[config.mk]
export PLATFORM = ihp-sg13g2
export DESIGN_NAME = fast_accel_frame_sequencer
export DESIGN_NICKNAME = d
export VERILOG_FILES = /design/src/rtl/fast_accel_frame_sequencer.sv
export SDC_FILE = /design/constraint.sdc
export NUM_CORES = 1
export LEC_CHECK = 0
export ABC_CLOCK_PERIOD_IN_PS = 3300
export BUFFER_PORTS_ARGS = -buffer_cell sg13g2_buf_2
export CORE_ASPECT_RATIO = 1.25
export CORE_MARGIN = 20
export CORE_UTILIZATION = 40
export DETAILED_ROUTE_END_ITERATION = 10
export PLACE_DENSITY_LB_ADDON = 0.15
export SYNTH_ARGS = -nofsm -noshare
export SYNTH_HDL_FRONTEND = slang
export SYNTH_SLANG_ARGS = --single-unit
export TNS_END_PERCENT = 20
[constraint.sdc]
create_clock -name ap_clk -period 3.3 [get_ports ap_clk]
set_clock_uncertainty 0.2 [all_clocks]
set_input_delay 0.66 -clock ap_clk [delete_from_list [all_inputs] [get_ports ap_clk]]
set_output_delay 0.66 -clock ap_clk [all_outputs]
set_load 0.02 [all_outputs]
[src/rtl/fast_accel_frame_sequencer.sv]
// Runs a programmed number of fast_accel frames over ap_ctrl_hs, with a progress watchdog and abort.
// Optional perf counters are compiled in when FAST_SEQ_PERF_EN is defined.
module fast_accel_frame_sequencer #(
    parameter int FRAME_W = 16,
    parameter int TMO_W   = 24
) (
    input  logic               ap_clk,
    input  logic               ap_rst_n,
    input  logic               cfg_start,
    input  logic [FRAME_W-1:0] cfg_num_frames,
    input  logic [TMO_W-1:0]   cfg_timeout,
    input  logic               cfg_abort,
    output logic               k_ap_start,
    input  logic               k_ap_ready,
    input  logic               k_ap_done,
    input  logic               k_ap_idle,
    input  logic               in_tvalid,
    input  logic               in_tready,
    input  logic               out_tvalid,
    input  logic               out_tready,
    output logic               busy,
    output logic               run_done,
    output logic [1:0]         status,
    output logic [FRAME_W-1:0] frames_done,
    output logic [31:0]        perf_busy_cycles,
    output logic [31:0]        perf_stall_cycles
);

    // Kernel handshake: k_ap_start is held until the cycle k_ap_ready is seen, then drops.
    typedef enum logic [2:0] {
        S_IDLE,
        S_LAUNCH,
        S_RUN,
        S_DRAIN,
        S_FINISH
    } state_t;

    localparam logic [1:0] ST_OK      = 2'd0;
    localparam logic [1:0] ST_TIMEOUT = 2'd1;
    localparam logic [1:0] ST_ABORT   = 2'd2;

    state_t             state;
    logic [FRAME_W-1:0] num_q;
    logic [TMO_W-1:0]   tmo_q;
    logic [TMO_W-1:0]   wdog;

    logic               accept;
    logic               progress;
    logic               done_take;
    logic               tmo_hit;
    logic [FRAME_W-1:0] frames_inc;
    logic [TMO_W-1:0]   wdog_inc;

    assign accept   = (state == S_IDLE) && cfg_start;
    assign progress = (in_tvalid & in_tready) | (out_tvalid & out_tready) | k_ap_done;

    // A done in LAUNCH only counts when it arrives together with ready.
    assign done_take = k_ap_done &&
                       ((state == S_RUN) || ((state == S_LAUNCH) && k_ap_ready));

    assign frames_inc = (frames_done == {FRAME_W{1'b1}}) ? frames_done
                                                         : frames_done + FRAME_W'(1);
    assign wdog_inc   = (wdog == tmo_q) ? wdog : wdog + TMO_W'(1);
    assign tmo_hit    = (tmo_q != '0) && !progress && (wdog_inc == tmo_q);

    always_ff @(posedge ap_clk or negedge ap_rst_n) begin
        if (!ap_rst_n) begin
            state       <= S_IDLE;
            k_ap_start  <= 1'b0;
            busy        <= 1'b0;
            run_done    <= 1'b0;
            status      <= ST_OK;
            frames_done <= '0;
            num_q       <= '0;
            tmo_q       <= '0;
            wdog        <= '0;
        end else begin
            run_done <= 1'b0;
            case (state)
                S_IDLE: begin
                    if (cfg_start) begin
                        num_q       <= cfg_num_frames;
                        tmo_q       <= cfg_timeout;
                        frames_done <= '0;
                        status      <= ST_OK;
                        wdog        <= '0;
                        busy        <= 1'b1;
                        if (cfg_num_frames == '0) begin
                            state <= S_FINISH;
                        end else begin
                            state      <= S_LAUNCH;
                            k_ap_start <= 1'b1;
                        end
                    end
                end
                S_LAUNCH, S_RUN: begin
                    // Priority: abort, then a counted frame, then watchdog expiry.
                    if (cfg_abort) begin
                        k_ap_start <= 1'b0;
                        status     <= ST_ABORT;
                        state      <= S_DRAIN;
                    end else if (done_take) begin
                        frames_done <= frames_inc;
                        wdog        <= '0;
                        if (frames_inc == num_q) begin
                            state      <= S_FINISH;
                            k_ap_start <= 1'b0;
                        end else begin
                            state      <= S_LAUNCH;
                            k_ap_start <= 1'b1;
                        end
                    end else if (tmo_hit) begin
                        status     <= ST_TIMEOUT;
                        k_ap_start <= 1'b0;
                        wdog       <= wdog_inc;
                        state      <= S_DRAIN;
                    end else begin
                        wdog <= progress ? '0 : wdog_inc;
                        if ((state == S_LAUNCH) && k_ap_ready) begin
                            state      <= S_RUN;
                            k_ap_start <= 1'b0;
                        end
                    end
                end
                S_DRAIN: begin
                    if (k_ap_idle) begin
                        state <= S_FINISH;
                    end
                end
                S_FINISH: begin
                    run_done <= 1'b1;
                    busy     <= 1'b0;
                    state    <= S_IDLE;
                end
                default: state <= S_IDLE;
            endcase
        end
    end

`ifdef FAST_SEQ_PERF_EN
    logic stall_now;
    assign stall_now = (in_tvalid & ~in_tready) | (out_tvalid & ~out_tready);

    always_ff @(posedge ap_clk or negedge ap_rst_n) begin
        if (!ap_rst_n) begin
            perf_busy_cycles  <= '0;
            perf_stall_cycles <= '0;
        end else if (accept) begin
            perf_busy_cycles  <= '0;
            perf_stall_cycles <= '0;
        end else if (busy) begin
            if (perf_busy_cycles != 32'hFFFF_FFFF) begin
                perf_busy_cycles <= perf_busy_cycles + 32'd1;
            end
            if (stall_now && (perf_stall_cycles != 32'hFFFF_FFFF)) begin
                perf_stall_cycles <= perf_stall_cycles + 32'd1;
            end
        end
    end
`else
    assign perf_busy_cycles  = '0;
    assign perf_stall_cycles = '0;
`endif

endmodule

==> metrics.md <==
| Metric | Value |
|---|---|
| LEAKAGE | slightly below 1000 nW |
| Final WL | between 20000 and 30000 um |
| Hold crit path type | reg -> reg |
| Resize count post-CTS | 0 |
| Post-layout util | 45.75% |
| WHS | 0.08862 ns |
| Sw Share | between 20% and 30% |
| First-pass GRT wire length | 40640 um |
| Crit. End Element | flip-flop |
| Reg power frac | approximately half |
| Fmax | 361.3 MHz |
| Vias in the first global route | around 5700 |
| Critical Path Sink | state[0] |
| Chip Width | 189.7 um |
| Tap Cells | 0 |
| Cell Count, Final, Fillers Out | 864 |
| Worst Path Buf+Inv | 0 |
| Simple-gate share of the synthesized area | 27.20% |
| Antenna Diode Count | 0 |
| RSZ-0062 raised after global routing | false |
| Critical path required time | 3.29 ns |
| Worst relative slew slack | about 77% |
| Worst path top cell family by delay | simple AND/OR/NAND/NOR gates |
| Setup_tns | 0 ns |
| Vias | about 5800 |
| IO Count | between 100 and 150 |
| Worst path max stage delay | 0.53 ns |
| Die ar. | 0.04307 mm2 |
| Post-synthesis cell count | 776 |
| Crit Path Class | reg -> reg |
| Hold Buf Count CTS | 0 |
| Synthesized area | 0.01120 mm2 |
| DRC viols | 0 |
| Core area | 0.02709 mm2 |
| Reg2Reg Depth | 10 |
| Fill cell count | 1682 |
| Worst-path clk slew | 0.03 ns |
| Fin crit share | 83.87% |
| Antenna violations before repair | 0 |
| Post-synthesis mux area share | 6.318% |
| Peak VDD IR | about 20 mV |
| Sequential share of the synthesized area | between 30% and 40% |
| Insertion delay to the later sink of the worst-skew pair | ~0.3 ns |
| Max-slew violations | 0 |
| Power Internal | 3.115 mW |
| Cell chosen for the clock root | buf_8 |
| Largest net degree at the start of global routing | 17 |
| Routability Congestion | between 0.5 and 0.6 |
| Logic pwr share | 26.4% |
| XOR/XNOR share of the synthesized area | 5.184% |
| Mean Syn Cell Area | 14.43 um2 |
| Dpl ws | 0.5405 ns |
| Outcome | finished with violations |
| Max-fanout violation count | 1 |
| Sequence of cells on the critical path | nand4_1 -> nor4_2 -> nand2_2 -> nand3_1 -> nand3b_1 -> nor4_1 -> nand4_1 -> a22oi_1 -> nand3b_1 -> and2_1 |
| Cts bufs inserted | 17 |
| Vias per cell | 6.664 |
| Clock buffer depth | 2 |
| Synthesized flop and latch total | 88 |
| Routed WL per cell | 31.60 um |
| CTS sink count | 88 |
| Share of post-route cells with drive strength above 1 | between 10% and 20% |
| Most frequent cells in the layout | dfrbpq_1, buf_2, o21ai_1 |
| Power Density | roughly 350 mW/mm2 |
| Final #Nets | 909 |
| Clock power frac | 24.8% |
| Startpoint Class | flip-flop |
| Reg-to-Reg Start | frames_done[5] |
| Worst R2R End | state[0] |
| Port-buffer cells | 71 |
| Post-CTS setup buffer count | 0 |
| Hold Violations, Final | 0 |
| Combinational family with the most area after synthesis | simple AND/OR/NAND/NOR gates |
| Predominant post-synthesis flop cell | dfrbpq_1 |
| Failing checks | max-fanout violations |
| GR Util Metal4 | 0.3951% |
| Max stage delay cell, worst path | nand4_1 |
| Final setup fails | 0 |
| Max_cap viols | 0 |
| Overflow after GRT | 0 |
| H-tree Lvls | 4 |
| CP Data Arrival Time | ~2.8 ns |
| 1st-iter DRT viols | 414 |
| Crit Path Max Fanout | 8 |
| Yosys warns | 1 |
| CP Depth | 10 |
| Layout area overhead | 10.64% |
| Initial Utilization | 41.35% |
| Reg-to-reg slack, setup | 0.53 ns |
| Antenna Nets Post-Route | 0 |
| # rows | 48 |
| NetSw | 1.252 mW |
| Cells after DPL | 839 |
| GRT Metal2 Usage | 23.00% |
| Critical Path Start | frames_done[5] |
| Metal3 usage | a little under an eighth |
| Fin worst setup slack | 0.5324 ns |
| Area fraction in compound gates after synthesis | 11.34% |
| Yosys cell types | 39 |
| Tot GR Track Use | 8.482% |
| Global routing's busiest layer | Metal2 |
| Fin crit period | 2.768 ns |
| 1st-pass router iterations | 5 |
| CTS tree | done |
| Commonest non-fill, non-tap cell in the layout | dfrbpq_1 |
| Die height | 227.1 um |
| Final HPWL DP | 22170 um |
| Slew @ Worst Pin | 0.5869 ns |
layout make-up:
cell class	instances	area [um2]	share of cell area [%]
Multi-Input combinational cell	528	5605	45.23
Sequential cell	88	4311	34.79
Timing Repair Buffer	124	1029	8.302
Clock buffer	17	749.3	6.047
Tie cell	64	464.5	3.748
Inverter	35	190.5	1.537
Clock inverter	8	43.55	0.3514
worst min path at each step:
| stage | startpoint | endpoint | depth (start not counted) |
|---|---|---|---|
| after floorplan | wdog[16] | wdog[16] | 2 |
| after global placement | busy | busy | 2 |
| after detailed placement | busy | busy | 2 |
| after CTS | busy | busy | 2 |
| after global routing | busy | busy | 2 |
| final | busy | busy | 2 |
worst min-delay path, stage by stage (launching register included):
cell      delay, ns
dfrbpq_1       0.18
inv_1          0.03
a21oi_1        0.05
cell families after synthesis:
kind of cell,after synthesis
buffers and inverters,159
and+or+nand+nor,320
DFF,88
AOI/OAI and AO/OA,129
muxes,39
xor gates and xnor gates,40
other,1
synthesized netlist by cell type, types with 20 or more instances:
library cell | instances | area (um2)
nor2_1 | 52 | 377.4
dfrbpq_1 | 88 | 4311
o21ai_1 | 67 | 607.8
nand4_1 | 31 | 337.5
a21oi_1 | 33 | 299.4
nor3_1 | 32 | 290.3
nor2b_1 | 20 | 181.4
inv_1 | 35 | 190.5
nand2_1 | 53 | 384.7
buf_1 | 99 | 718.5
xor2_1 | 26 | 377.4
nand3_1 | 38 | 344.7
mux2_1 | 39 | 707.6
per-layer routing:
metal / share of wire [%] / up-vias / wire length [um]
Metal3: 39 / 227 / 10650
Metal1: - / 2811 / -
Metal2: 55 / 2712 / 14940
Metal4: 6.1 / 8 / 1677
Metal5: 0.13 / - / 35
metrics by stage:
stage	area [um2]	power [mW]
3_5_place_dp	11600	3.286
2_1_floorplan	11660	2.918
6_report	12390	4.368
3_3_place_gp	11600	3.277
5_1_grt	12390	4.591
4_1_cts	12390	4.387
state kept, by name (all words and copies together), names as in the netlist:
name	count
busy	1
frames_done	16
k_ap_start	1
num_q	16
run_done	1
state	3
status	2
tmo_q	24
wdog	24
power by group through the flow:
| stage | registers, mW | logic [mW] | clock network, mW |
|---|---|---|---|
| 6_report | 2.13 | 1.15 | 1.08 |
| 5_1_grt | 2.17 | 1.27 | 1.15 |
| 4_1_cts | 2.14 | 1.15 | 1.11 |
| 3_5_place_dp | 2.15 | 1.14 | 0 |
| 3_3_place_gp | 2.14 | 1.13 | 0 |
| 2_1_floorplan | 2.00 | 0.921 | 0 |
No activity file was read; power rests on OpenSTA's default activity.
